[config.mk]
export PLATFORM = asap7
export DESIGN_NAME = prescaler_burst
export DESIGN_NICKNAME = d
export VERILOG_FILES = /design/src/rtl/prescaler_pkg.sv /design/src/rtl/prescaler_halfcnt.sv /design/src/rtl/prescaler_burst.sv
export SDC_FILE = /design/constraint.sdc
export NUM_CORES = 1
export LEC_CHECK = 0
export CAP_MARGIN = 40
export CELL_PAD_IN_SITES_DETAIL_PLACEMENT = 0
export CELL_PAD_IN_SITES_GLOBAL_PLACEMENT = 2
export CORE_ASPECT_RATIO = 1.5
export CORE_UTILIZATION = 45
export CORNER = BC
export DETAILED_ROUTE_END_ITERATION = 10
export DONT_BUFFER_PORTS = 1
export PLACE_DENSITY = 0.81
export SKIP_LAST_GASP = 1
export SLEW_MARGIN = 20
export SYNTH_ARGS = -nofsm -noshare
export SYNTH_HDL_FRONTEND = slang
export SYNTH_SLANG_ARGS = --single-unit
[constraint.sdc]
# times in ps, capacitances in fF
create_clock -name i_sysclk -period 580 [get_ports i_sysclk]
set_clock_uncertainty 5 [all_clocks]
set_input_delay 58 -clock i_sysclk [delete_from_list [all_inputs] [get_ports i_sysclk]]
set_output_delay 58 -clock i_sysclk [all_outputs]
set_load 2 [all_outputs]
[src/rtl/prescaler_pkg.sv]
// ============================================================================
// prescaler_pkg : state and mode encodings shared by the prescaler_burst block
// Revision 1.0
// ============================================================================
`default_nettype none

package prescaler_pkg;

    typedef enum logic [1:0] {
        ST_IDLE  = 2'd0,
        ST_RUN   = 2'd1,
        ST_BURST = 2'd2
    } state_e;

    localparam logic MODE_CONT  = 1'b0;
    localparam logic MODE_BURST = 1'b1;

endpackage

`default_nettype wire

[src/rtl/prescaler_halfcnt.sv]
// ============================================================================
// prescaler_halfcnt : half-period counter with terminal count and sync clear
// Revision 1.0
// ============================================================================
`default_nettype none

module prescaler_halfcnt #(
    parameter int DIV_W = 8
) (
    input  logic             clk_i,
    input  logic             rst_n_i,
    input  logic             clr_i,
    input  logic             en_i,
    input  logic [DIV_W-1:0] limit_i,
    output logic             tc_o
);

    logic [DIV_W-1:0] cnt_q;
    logic [DIV_W-1:0] cnt_d;

    assign tc_o = (cnt_q == limit_i);

    always_comb begin
        cnt_d = cnt_q;
        if (clr_i || (en_i && tc_o)) begin
            cnt_d = '0;
        end else if (en_i) begin
            cnt_d = cnt_q + 1'b1;
        end
    end

    always_ff @(posedge clk_i or negedge rst_n_i) begin
        if (!rst_n_i) begin
            cnt_q <= '0;
        end else begin
            cnt_q <= cnt_d;
        end
    end

endmodule

`default_nettype wire

[src/rtl/prescaler_burst.sv]
// ============================================================================
// prescaler_burst : clock prescaler with continuous and N-period burst modes.
// Define PRESCALER_SHADOW_EN for shadowed, fall-aligned scale loads.
// Revision 1.0
// ============================================================================
`default_nettype none

module prescaler_burst
    import prescaler_pkg::*;
#(
    parameter int               DIV_W     = 8,
    parameter int               BURST_W   = 8,
    parameter logic [DIV_W-1:0] RST_SCALE = '0
) (
    input  logic               i_sysclk,
    input  logic               i_sysrst_n,
    input  logic               i_module_en,
    input  logic               i_mode,
    input  logic               i_start,
    input  logic [BURST_W-1:0] i_burst_len,
    input  logic               i_ld,
    input  logic [DIV_W-1:0]   i_ld_data,
    output logic               o_sclk,
    output logic               o_sclk_rise,
    output logic               o_sclk_fall,
    output logic               o_busy,
    output logic               o_done
);

    state_e             state_q, state_d;
    logic               sclk_q, sclk_d;
    logic               rise_q, rise_d;
    logic               fall_q, fall_d;
    logic               busy_q, busy_d;
    logic               done_q, done_d;
    logic               stop_q, stop_d;
    logic [BURST_W-1:0] remaining_q, remaining_d;
    logic [DIV_W-1:0]   scale_q, scale_d;
    logic               tc;
    logic               cnt_clr;
    logic               cnt_en;
    logic               ld_restart;

    prescaler_halfcnt #(.DIV_W(DIV_W)) u_halfcnt (
        .clk_i   (i_sysclk),
        .rst_n_i (i_sysrst_n),
        .clr_i   (cnt_clr),
        .en_i    (cnt_en),
        .limit_i (scale_q),
        .tc_o    (tc)
    );

`ifdef PRESCALER_SHADOW_EN
    logic [DIV_W-1:0] shadow_q, shadow_d;
    logic             fall_bnd;

    assign ld_restart = 1'b0;
    assign fall_bnd   = i_module_en && (state_q != ST_IDLE) && tc && sclk_q;

    // A load coinciding with a fall boundary bypasses the shadow so it governs the next half.
    always_comb begin
        shadow_d = i_ld ? i_ld_data : shadow_q;
        scale_d  = scale_q;
        if ((state_q == ST_IDLE) || fall_bnd) begin
            scale_d = shadow_d;
        end
    end

    always_ff @(posedge i_sysclk or negedge i_sysrst_n) begin
        if (!i_sysrst_n) begin
            shadow_q <= RST_SCALE;
        end else begin
            shadow_q <= shadow_d;
        end
    end
`else
    assign ld_restart = i_ld;

    always_comb begin
        scale_d = i_ld ? i_ld_data : scale_q;
    end
`endif

    always_comb begin
        state_d     = state_q;
        sclk_d      = sclk_q;
        rise_d      = 1'b0;
        fall_d      = 1'b0;
        done_d      = 1'b0;
        stop_d      = stop_q;
        remaining_d = remaining_q;
        cnt_clr     = 1'b0;
        cnt_en      = 1'b0;
        if (!i_module_en) begin
            state_d     = ST_IDLE;
            sclk_d      = 1'b0;
            stop_d      = 1'b0;
            remaining_d = '0;
            cnt_clr     = 1'b1;
        end else begin
            case (state_q)
                ST_IDLE: begin
                    cnt_clr = 1'b1;
                    stop_d  = 1'b0;
                    sclk_d  = 1'b0;
                    if (i_mode == MODE_CONT) begin
                        state_d = ST_RUN;
                    end else if (i_start) begin
                        if (i_burst_len != '0) begin
                            state_d     = ST_BURST;
                            remaining_d = i_burst_len;
                        end else begin
                            done_d = 1'b1;
                        end
                    end
                end
                ST_RUN, ST_BURST: begin
                    // A stop request in RUN is remembered so the period still completes.
                    if ((state_q == ST_RUN) && (i_mode == MODE_BURST)) begin
                        stop_d = 1'b1;
                    end
                    if (ld_restart) begin
                        cnt_clr = 1'b1;
                    end else begin
                        cnt_en = 1'b1;
                        if (tc) begin
                            sclk_d = ~sclk_q;
                            rise_d = ~sclk_q;
                            fall_d = sclk_q;
                            if (sclk_q) begin
                                if (state_q == ST_RUN) begin
                                    if (stop_d) begin
                                        state_d = ST_IDLE;
                                        stop_d  = 1'b0;
                                    end
                                end else begin
                                    remaining_d = remaining_q - 1'b1;
                                    if (remaining_q == {{(BURST_W-1){1'b0}}, 1'b1}) begin
                                        state_d = ST_IDLE;
                                        done_d  = 1'b1;
                                    end
                                end
                            end
                        end
                    end
                end
                default: begin
                    state_d = ST_IDLE;
                    sclk_d  = 1'b0;
                    cnt_clr = 1'b1;
                end
            endcase
        end
        busy_d = (state_d != ST_IDLE);
    end

    always_ff @(posedge i_sysclk or negedge i_sysrst_n) begin
        if (!i_sysrst_n) begin
            state_q     <= ST_IDLE;
            sclk_q      <= 1'b0;
            rise_q      <= 1'b0;
            fall_q      <= 1'b0;
            busy_q      <= 1'b0;
            done_q      <= 1'b0;
            stop_q      <= 1'b0;
            remaining_q <= '0;
            scale_q     <= RST_SCALE;
        end else begin
            state_q     <= state_d;
            sclk_q      <= sclk_d;
            rise_q      <= rise_d;
            fall_q      <= fall_d;
            busy_q      <= busy_d;
            done_q      <= done_d;
            stop_q      <= stop_d;
            remaining_q <= remaining_d;
            scale_q     <= scale_d;
        end
    end

    assign o_sclk      = sclk_q;
    assign o_sclk_rise = rise_q;
    assign o_sclk_fall = fall_q;
    assign o_busy      = busy_q;
    assign o_done      = done_q;

endmodule

`default_nettype wire

Word level (Yosys, flattened, before mapping)
Cells that the tools add are included.
{"block": "totals", "ram_bits": 0, "mem_bits_ro": 0, "latch_bits": 0, "mem_count": 0, "ff_bits": 32}
{"block": "classes", "mul": 0, "n_shift": 0, "n_addsub": 2, "eq_ne": 12, "n_reduce_logical": 10, "bitwise_logic": 1, "muxes": 59, "magnitude_cmp": 0, "div": 0}
{"operator": "$mux W8", "n": 10}
{"operator": "$mux W1", "n": 35}
{"operator": "$mux W2", "n": 10}
{"operator": "$ne A3 B3 Y1 const B", "n": 6}
{"operator": "$pmux W8 S2", "n": 1}
{"operator": "$add A8 B1 Y8 const B", "n": 1}
{"operator": "$eq A8 B1 Y1 const B", "n": 1}
{"operator": "$eq A8 B8 Y1", "n": 1}
{"operator": "$reduce_and A8 Y1", "n": 1}
{"operator": "$reduce_bool A8 Y1", "n": 1}
{"operator": "$sub A8 B1 Y8 const B", "n": 1}
{"operator": "$pmux W1 S2", "n": 2}
{"operator": "$pmux W2 S2", "n": 1}
{"operator": "$reduce_bool A2 Y1", "n": 2}
{"operator": "$ne A3 B1 Y1 const B", "n": 1}
{"operator": "$ne A3 B2 Y1 const B", "n": 1}
{"operator": "$eq A2 B1 Y1 const B", "n": 1}
{"operator": "$eq A2 B2 Y1 const B", "n": 1}
{"operator": "$logic_and A1 B1 Y1", "n": 2}
{"operator": "$logic_not A2 Y1", "n": 1}
{"operator": "$reduce_and A2 Y1", "n": 1}
{"operator": "$reduce_or A2 Y1", "n": 1}
{"operator": "$logic_or A1 B1 Y1", "n": 1}
{"operator": "$not A1 Y1", "n": 1}

Logic depth before layout (Yosys ltp)
Gate-level depths: netlist (run 1).
{"block": "logic_depth", "depth_word": 13, "depth_mapped": 7, "mapped_depth_nobuf": 5}

Cells and area by module
A second synthesis (run 1) with hierarchy kept.
{"block": "unflattened", "hier_cells": 195, "area_unflattened_um2": 29.189}
{"module": "prescaler_burst", "cells_each": 142, "seq_area_each_um2": 9.098, "area_each_um2": 20.062, "n_inst": 1}
{"module": "prescaler_halfcnt", "cells_each": 53, "seq_area_each_um2": 3.033, "area_each_um2": 9.127, "n_inst": 1}

Worst setup path after synthesis (run 1)
OpenSTA, ideal clock, no wires.
{"block": "synth_timing", "path_type": "in2reg", "from": "input i_ld", "to": "register remaining_q[1]", "path_buffers": 2, "t_arrival_ps": 193.5, "setup_slack_ps": 366.6, "stages": 7, "path_cell_list": "BUFx3 OR2x2 OR3x1 AO32x1 BUFx4f NOR2x1 AO32x1"}
{"block": "synth_between", "elab_chain_len": 2}
{"item": "start, declared", "line_no": "prescaler_burst.sv:21", "source": "input logic i_ld,"}
{"item": "$ne A3 B3 Y1 (no line)"}
{"item": "$reduce_and A8 Y1 (no line)"}
{"item": "end signal, assigned", "line_no": "prescaler_burst.sv:176", "source": "remaining_q <= remaining_d;"}
{"item": "end, declared", "line_no": "prescaler_burst.sv:37", "source": "logic [BURST_W-1:0] remaining_q, remaining_d;"}
No other way between the ends.
A chain may end at the register's enable or synchronous reset.

Worst setup path in the final report (run 1)
{"block": "layout_timing", "from": "register u_halfcnt.cnt_q[1]", "to": "register remaining_q[1]"}
{"block": "layout_between", "elab_chain_len": 3}
{"item": "start, declared", "line_no": "prescaler_halfcnt.sv:18", "source": "logic [DIV_W-1:0] cnt_q;"}
{"item": "start signal, assigned", "line_no": "prescaler_halfcnt.sv:36", "source": "cnt_q <= cnt_d;"}
{"item": "$eq A8 B8 Y1", "line_no": "prescaler_halfcnt.sv:21", "source": "assign tc_o = (cnt_q == limit_i);"}
{"item": "$ne A3 B2 Y1 (no line)"}
{"item": "$reduce_and A8 Y1 (no line)"}
No other way between the ends.

==> out/qor.yml, run 1 <==
outcome: "finished, final reports clean"
multi_input_area_um2: 13.3
p_leak_nw: 13.5
fin_setup_tns_ps: 0
die_h_um: 11.5
drive_gt1_share_pct: 19.5
rsz0062_at_grt: "no"
antennaDiodeCount: 0
cts_tree: "done"
firstDrtPassIters: 3
cts_max_level: 2
stdcell_area_um2: 30.5
drv_cap: 0
dp_hpwl_um: 409
clk_pin_slew_ps: 21
wl_m2_um: 161
synth.cell_area_um2: 27.1
ys_seq_area_share_pct: 44.8
io_pins: 27
layout_min_cycle_time_ps: 227
crit_fanout: 13
clockBufferDepth: 2
crit_start: "u_halfcnt.cnt_q[1]"
place.gp.congestion: 0.516
avgViaCountPerCell: 6.19
nets: 243
drc_errors: 0
n_fill_cell: 325
worst_hold_path_type: "input port to register"
insertion_delay_ps: 37
r2r-start: "u_halfcnt.cnt_q[1]"
maxSlewHeadroom_pct: 66.7
cts_root_buf: "BUFx2"
grt_max_degree: 33
port_buffers: 0
routed-wl-m4_um: 35
crit_required_ps: 598
avgSynthCellArea_um2: 0.142
via_count: 1788
syn_inst: 190
synth_cell_types: 28
fmax_mhz: 4410
setup.worst_path.class: "register to register"
top_layer_used: "M5"
hold_viol: 0
design.core.area_um2: 57.5
drv_slew: 0
drt-wirelength-per-cell_um: 1.79
powerDensity_nw_per_um2: 6300
hp-start: "i_module_en"
drtIter0Drc: 24
grt_use_total_pct: 7.09
cts_buffers: 5
syn2layout_area_growth_pct: 12.6
grt_overflow: 0
wl_m3_um: 295
cts_setup_buffers: 0
design.die.area_um2: 95.8
ys_ff_latch: 32
end_kind: "register"
start_util_pct: 47.1
tightest_slew_ps: 106
grt_pass1_wl_um: 860
cts_resized: 0
register_area_um2: 12.1
cts.sinks: 32
finalSetupViolCount: 0
grt_pass1_vias: 1770
peakVddDrop_uv: 1250
ant_nets: 0
period_share_pct: 39.1
dpl_cell_area_um2: 29.7
wirelength_um: 518
worstSetupStartpointType: "register"
arrival_ps: 245
dieWidth_um: 8.33
rows: 34
finalPower_mw: 0.192
yosys_warnings: 1
==> power breakdown <==
part	leakage [nW]	switching (mW)	internal, mW
clock	0.522	0.0263	0.0270
sequential	3.43	0.0115	0.0684
combinational	9.59	0.0294	0.0294
==> cells by family (layout without fill, tap and decap cells) <==
family,after synthesis,after routing,share of synthesized area [%]
buffers and inverters,27,27,5.71
XOR/XNOR,12,12,7.17
AND/OR/NAND/NOR,76,76,25.5
other,1,32,0.162
AO/OA/AOI/OAI,42,42,16.6
flip-flops,32,32,44.8
==> cell type report <==
type                       count  share of cell area, %
clock buffer                   7                   2.34
inverter                      19                   2.73
multi-input combinational    130                   43.8
sequential                    32                   39.8
tap                           68                   6.51
tie                           32                   4.59
timing repair buffer           1                  0.239
==> routing by layer <==
metal | track usage, % | up-vias
M7 | 0 | -
M6 | 0 | 0
M5 | 2.69 | 0
M4 | 2.38 | 22
M3 | 16.2 | 87
M2 | 13.0 | 992
M1 | - | 687
==> flip-flops by register name, indices dropped and copies added (netlist names), 2 cells and up <==
register / cells
scale_q: 8
state_q: 2
remaining_q: 8
u_halfcnt.cnt_q: 8
==> layout by cell type (no fill, tap or decap), drive strengths merged, types with 2 or more instances in the layout <==
master and instances:
AND2 9, AND3 17, AND4 4, AO21 16
AO32 9, AOI21 2, BUF 8, DFFASRHQN 32
INV 19, NAND2 8, NOR2 12, OA21 5
OA211 3, OAI21 5, OR2 6, OR3 12
OR4 6, TIEHI 32, XOR2 11
==> cell usage after synthesis <==
cell,instances,share of area (%)
AND3x1,17,5.5
XNOR2x2,1,0.59
AOI21x1,2,0.86
OA211x2,3,1.3
OAI21x1,5,2.2
NAND2x1,8,2.6
AO31x2,1,0.86
BUFx6f,1,0.54
BUFx4f,1,0.43
NOR2x1,12,3.9
OR4x1,6,2.3
XOR2x1,1,0.65
OR3x1,12,3.9
OA21x2,5,1.9
AO21x1,16,5.2
BUFx2,5,1.3
NOR3x1,1,0.59
TIEHIx1,1,0.16
OR2x2,6,1.9
AND2x2,9,2.9
AO32x1,9,3.9
AO221x1,1,0.54
AND5x1,1,0.43
AND4x1,4,1.5
DFFASRHQNx1,32,45
XOR2x2,10,5.9
BUFx3,1,0.32
INVx1,19,3.1
==> worst paths after layout <==
kind	to	slack [ps]	depth (start not counted)
worst max-delay path	remaining_q[1]	353	5
max in group asynchronous	o_sclk	516	1
worst max register to register	remaining_q[1]	353	5
min in group asynchronous	remaining_q[5]	30	1
worst min-delay path	o_done	13	1
worst min register to register	scale_q[4]	46	2
==> timing repair <==
action | in CTS | in global routing
hold buffers | 1 | 0
setup endpoints to repair | 0 | 0
endpoints found under the hold margin | 32 | 0
==> metrics by stage <==
step | worst slack [ps] | utilization, % | cells | hold slack (ps)
2_1_floorplan | 367 | - | 221 | 36.1
3_3_place_gp | 360 | 51.6 | 281 | 36.8
3_5_place_dp | 358 | 51.6 | 281 | 36.8
4_1_cts | 354 | 53.0 | 289 | 12.3
5_1_grt | 348 | 53.0 | 289 | 10.8
6_report | 353 | 53.0 | 289 | 13.3
==> critical path: stages (launching register included) <==
cell and delay, ps:
DFFASRHQNx1 61, XOR2x1 24, OR4x1 35, OA211x2 41, NOR2x1 23, AO32x1 23
(Power assumes the default switching activity.)
==> run 2: changes to the inputs <==
--- a/config.mk
+++ b/config.mk
@@ -9,11 +9,11 @@
 export CELL_PAD_IN_SITES_DETAIL_PLACEMENT = 0
 export CELL_PAD_IN_SITES_GLOBAL_PLACEMENT = 2
 export CORE_ASPECT_RATIO = 1.5
-export CORE_UTILIZATION = 45
+export CORE_UTILIZATION = 38
 export CORNER = BC
 export DETAILED_ROUTE_END_ITERATION = 10
 export DONT_BUFFER_PORTS = 1
-export PLACE_DENSITY = 0.81
+export PLACE_DENSITY = 0.73
 export SKIP_LAST_GASP = 1
 export SLEW_MARGIN = 20
 export SYNTH_ARGS = -nofsm -noshare
==> constraint.sdc (replaced) <==
# times in ps, capacitances in fF
create_clock -name i_sysclk -period 200 [get_ports i_sysclk]
set_clock_uncertainty 5 [all_clocks]
set_input_delay 20 -clock i_sysclk [delete_from_list [all_inputs] [get_ports i_sysclk]]
set_output_delay 20 -clock i_sysclk [all_outputs]
set_load 2 [all_outputs]
==> out/qor.yml, run 2 (same netlist as run 1, synthesis figures left out) <==
outcome: "finished, final reports clean"
path_cells: "XOR2x1, OR4x1, BUFx3, OR3x1, AO21x1, AO221x1"
powerDensity_nw_per_um2: 17200  # +170%
mostFrequentLayoutCell: "BUFx2"
top_layer_used: "M5"
design.die.area_um2: 110  # +14%
io_pins: 27  # unchanged
cts_buffers: 5  # unchanged
drtIter0Drc: 46  # +92%
cts_tree: "done"
finalSetupViolCount: 0  # unchanged
layout_common_cells: "BUFx2, DFFASRHQNx1, TIEHIx1"
crit_path_top_delay_cell: "DFFASRHQNx1"
dieWidth_um: 8.89  # +6.7%
rows: 37  # +8.8%
syn2layout_area_growth_pct: 32.2
setup.worst_path.class: "register to register"
grt_use_total_pct: 7.00  # -0.087 points
grt_overflow: 0  # unchanged
p_leak_nw: 18.5  # +37%
antennaDiodeCount: 0  # unchanged
crit_family: "simple AND/OR/NAND/NOR gates"
firstDrtPassIters: 3  # unchanged
via_count: 2098  # +17%
end_kind: "register"
drc_errors: 0  # unchanged
cts_max_level: 2  # unchanged
tightest_slew_ps: 107  # +0.780 ps
drt-wirelength-per-cell_um: 1.69  # -5.9%
port_buffers: 0  # unchanged
drv_slew: 0  # unchanged
wl_m3_um: 349  # +18%
n_fill_cell: 396  # +22%
crit_required_ps: 228  # -370 ps
arrival_ps: 228  # -17 ps
reg.largest.list: "remaining_q x8, scale_q x8, u_halfcnt.cnt_q x8"
hold_viol: 0  # unchanged
finalPower_mw: 0.616  # +220%
cts_root_buf: "BUFx2"
drv_cap: 0  # unchanged
die_h_um: 12.3  # +7.3%
wirelength_um: 604  # +17%
crit_buf_inv: 1  # +1
fmax_mhz: 5010  # +14%
grt_max_degree: 33  # unchanged
peakVddDrop_uv: 4190  # +240%
ant_nets: 0  # unchanged
post-route-util_pct: 52.2  # -0.77 points
layout_min_cycle_time_ps: 200  # -27.3 ps
worst_hold_path_type: "input port to register"
wl_m2_um: 182  # +13%
place.gp.congestion: 0.551  # +6.9%
crit_fanout: 3  # -10
design.core.area_um2: 68.5  # +19%
nets: 305  # +26%
routed-wl-m4_um: 39  # +11%
start_util_pct: 39.5  # -7.6 points
maxSlewHeadroom_pct: 66.5  # -0.24 points
dp_hpwl_um: 426  # +4.2%
worstSetupStartpointType: "register"
grt_pass1_wl_um: 958  # +11%
cpPeakStageDelay_ps: 54  # -7 ps
rsz0062_at_grt: "yes"
insertion_delay_ps: 39  # +2 ps
cts.sinks: 32  # unchanged
clk_pin_slew_ps: 23  # +2 ps
period_share_pct: 99.8  # +61 points
cts_resized: 0  # unchanged
clockBufferDepth: 2  # unchanged
drive_gt1_share_pct: 37.7  # +18 points
avgViaCountPerCell: 5.86  # -5.3%
grt_pass1_vias: 2128  # +20%
[run 2: what timing repair did]
item,4_1_cts,5_1_grt
endpoints found under the hold margin,57,0
gates cloned,0,1
setup buffers,3,4
pin swaps,0,2
endpoints found under the setup margin,16,14
hold buffers,36,0
[run 2: worst register-to-register path, stage delays in order (launching register included)]
cell and delay [ps]:
DFFASRHQNx1 54, XOR2x1 22, OR4x1 29, BUFx3 18
OR3x1 26, AO21x1 20, AO221x1 22
[run 2: metrics by stage]
stage / instance area [µm²] / hold WS (ps) / setup WS (ps) / setup TNS [ps] / instances
after global placement: 31.6 / -1.22 / -1.52 / -9.78 / 306
final: 35.8 / 1.52 / 0.363 / 0 / 358
after floorplan: 28.5 / -1.90 / -8.35 / -83.9 / 221
after CTS: 35.3 / 0.699 / 0.331 / 0 / 353
after detailed placement: 31.6 / -1.12 / -2.63 / -17.8 / 306
after global routing: 35.8 / 0.492 / -4.96 / -6.64 / 358
[run 2: worst paths after layout]
path	from	endpoint	slack, ps	depth (start not counted)
hold reg to reg	remaining_q[3]	remaining_q[3]	45	2
setup / recovery	u_halfcnt.cnt_q[1]	o_busy	0.4	6
max in group asynchronous	i_sysrst_n	u_halfcnt.cnt_q[4]	163	2
min in group asynchronous	i_sysrst_n	remaining_q[6]	2	2
hold / removal	i_mode	state_q[1]	2	3
setup reg to reg	u_halfcnt.cnt_q[1]	o_busy	0.4	6
[run 2: power by group]
group | switching (mW) | leakage [nW] | total [mW] | internal [mW]
Combinational | 0.106 | 14.5 | 0.224 | 0.118
Sequential | 0.0263 | 3.43 | 0.224 | 0.198
Clock | 0.0862 | 0.571 | 0.167 | 0.0811
[run 2: cell type report]
| class | instances | area (µm²) | area share (%) |
|---|---|---|---|
| clock buffers | 7 | 0.714 | 2.00 |
| clock inverters | 1 | 0.0729 | 0.204 |
| repair buffers | 62 | 4.96 | 13.9 |
| flip-flops and latches | 32 | 12.1 | 33.9 |
| inverters | 19 | 0.831 | 2.32 |
| well taps | 74 | 2.16 | 6.03 |
| tie cells | 32 | 1.40 | 3.91 |
| multi-input cells | 131 | 13.5 | 37.8 |
[run 2: layer usage]
layer	vias to the layer above	GRT usage, %
M1	816	-
M2	1160	11.2
M3	93	17.4
M4	29	1.90
M5	0	3.18
M6	0	0
M7	-	0
==> run 3: changes to the inputs <==
--- a/config.mk
+++ b/config.mk
@@ -14,6 +14,7 @@
 export DETAILED_ROUTE_END_ITERATION = 10
 export DONT_BUFFER_PORTS = 1
 export PLACE_DENSITY = 0.73
+export REMOVE_ABC_BUFFERS = 1
 export SKIP_LAST_GASP = 1
 export SLEW_MARGIN = 20
 export SYNTH_ARGS = -nofsm -noshare
==> out/qor.yml, run 3 (same netlist as run 1, synthesis figures left out) <==
antennaDiodeCount: 0  # unchanged
place.gp.congestion: 0.535  # -3.0%
outcome: "finished with violations"
grt_pass1_wl_um: 969  # +1.1%
stdcell_area_um2: 37.3  # +4.2%
cts_buffers: 5  # unchanged
cts.sinks: 32  # unchanged
design.die.area_um2: 110  # unchanged
violations: "negative setup slack"
start_util_pct: 39.5  # unchanged
design.core.area_um2: 68.5  # unchanged
drtIter0Drc: 14  # -70%
rrSetupSlack_ps: -2  # -2 ps
grt_max_degree: 33  # unchanged
mostFrequentLayoutCell: "BUFx2"
crit_path_top_delay_cell: "DFFASRHQNx1"
crit_start: "u_halfcnt.cnt_q[7]"
internal_power_mw: 0.454  # +14%
end_kind: "register"
n_fill_cell: 375  # -5.3%
p_leak_nw: 20.1  # +8.6%
grt_pass1_vias: 2149  # +0.99%
fin_setup_tns_ps: -8.35  # -8.35 ps
worst_slack_ps: -1.87  # -2.24 ps
reg.largest.list: "remaining_q x8, scale_q x8, u_halfcnt.cnt_q x8"
stdcell_count: 371  # +3.6%
drc_errors: 0  # unchanged
setup.worst_path.class: "register to register"
dpl_cell_area_um2: 32.5  # +2.6%
wl_m3_um: 340  # -2.6%
r2r-start: "u_halfcnt.cnt_q[7]"
layout_min_cycle_time_ps: 202  # +2.24 ps
drive_gt1_share_pct: 40.1  # +2.4 points
rows: 37  # unchanged
top_layer_used: "M5"
dp_cells: 316  # +3.3%
p_switching_mw: 0.221  # +1.1%
path_cells: "XOR2x2, OR4x1, OA211x2, BUFx6f, OR3x1, AO32x1"
port_buffers: 0  # unchanged
clockBufferDepth: 2  # unchanged
crit_buf_inv: 1  # unchanged
powerDensity_nw_per_um2: 18100  # +5.2%
tightest_slew_ps: 104  # -3.29 ps
crit_fanout: 5  # +2
insertion_delay_ps: 37  # about the same
clk_pin_slew_ps: 23  # about the same
nets: 318  # +4.3%
drv_slew: 0  # unchanged
dp_hpwl_um: 426  # unchanged
via_count: 2149  # +2.4%
peakVddDrop_uv: 5370  # +28%
pwr-share-comb_pct: 36.3  # about the same
maxSlewHeadroom_pct: 67.5  # +1.0 points
io_pins: 27  # unchanged
finalPower_mw: 0.675  # +9.6%
rsz0062_at_grt: "yes"
worst_hold_path_type: "input port to register"
pwr-share-seq_pct: 32.9  # -3.5 points
switching_share_pct: 32.8  # -2.8 points
cts_root_buf: "BUFx2"
cts_max_level: 2  # unchanged
arrival_ps: 231  # +3 ps
worstSetupStartpointType: "register"
grt_use_total_pct: 6.97  # -0.035 points
hp-start: "i_start"
period_share_pct: 101  # +1.1 points
cts_tree: "done"
grt_overflow: 0  # unchanged
crit_required_ps: 229  # about the same
fmax_mhz: 4950  # -1.1%
wl_m2_um: 186  # +2.2%
avgViaCountPerCell: 5.79  # -1.2%
layout_common_cells: "BUFx2, BUFx3, DFFASRHQNx1, TIEHIx1, INVx1"
die_h_um: 12.3  # unchanged
syn2layout_area_growth_pct: 37.8
finalSetupViolCount: 7  # +7
ant_nets: 0  # unchanged
routed-wl-m4_um: 49  # +26%
drt-wirelength-per-cell_um: 1.60  # -5.1%
crit_family: "simple AND/OR/NAND/NOR gates"
cpPeakStageDelay_ps: 47  # -7 ps
drv_cap: 0  # unchanged
hold_viol: 0  # unchanged
wirelength_um: 594  # -1.7%
dieWidth_um: 8.89  # unchanged
firstDrtPassIters: 3  # unchanged
pwr-share-clk_pct: 30.8  # +3.6 points
[run 3: worst min-delay path: cells and delay by family]
family          cells  cell delay [ps]
simple gates        2               25
compound gates      1               13
[run 3: layout make-up]
| type | count | area [µm²] | area share [%] |
|---|---|---|---|
| inverter | 19 | 0.831 | 2.23 |
| tie | 32 | 1.40 | 3.75 |
| multi-input combinational | 130 | 13.5 | 36.1 |
| timing repair buffer | 76 | 6.30 | 16.9 |
| tap | 74 | 2.16 | 5.79 |
| sequential | 32 | 12.1 | 32.5 |
| clock buffer | 8 | 1.01 | 2.70 |
[run 3: routing by layer]
layer	up-vias	global-route usage (%)
M2	1178	12.6
M4	16	1.98
M1	839	-
M6	0	0
M7	-	0
M5	0	2.06
M3	116	16.8
[run 3: what timing repair did]
action / 4_1_cts / 5_1_grt
endpoints found under the hold margin: 57 / 1
cloned: 0 / 0
pin swaps: 7 / 8
resized for setup: 4 / 1
setup buffers: 6 / 5
hold buffers: 35 / 1
endpoints found under the setup margin: 15 / 14
[run 3: metrics by stage]
stage	hold WS [ps]	worst slack (ps)	util, %
after floorplan	-1.90	-8.03	-
after global placement	-0.864	-4.41	47.4
after detailed placement	-1.11	-6.56	47.4
after CTS	0.543	-6.09	53.6
after global routing	0.125	-6.41	54.4
final	1.85	-1.87	54.4
[run 3: worst paths after layout]
path / to / cells past startpoint
setup / recovery: remaining_q[4] / 6
hold / removal: state_q[1] / 3
setup reg to reg: remaining_q[4] / 6
hold reg to reg: remaining_q[5] / 2
max in group asynchronous: o_sclk_rise / 2
min in group asynchronous: remaining_q[0] / 2
[run 3: power groups by stage]
stage	combinational, mW	clock (mW)	sequential [mW]
detailed placement	0.203	0	0.228
CTS	0.239	0.211	0.222
finish	0.245	0.208	0.222
global route	0.256	0.218	0.224
floorplan	0.151	0	0.231
global placement	0.202	0	0.227
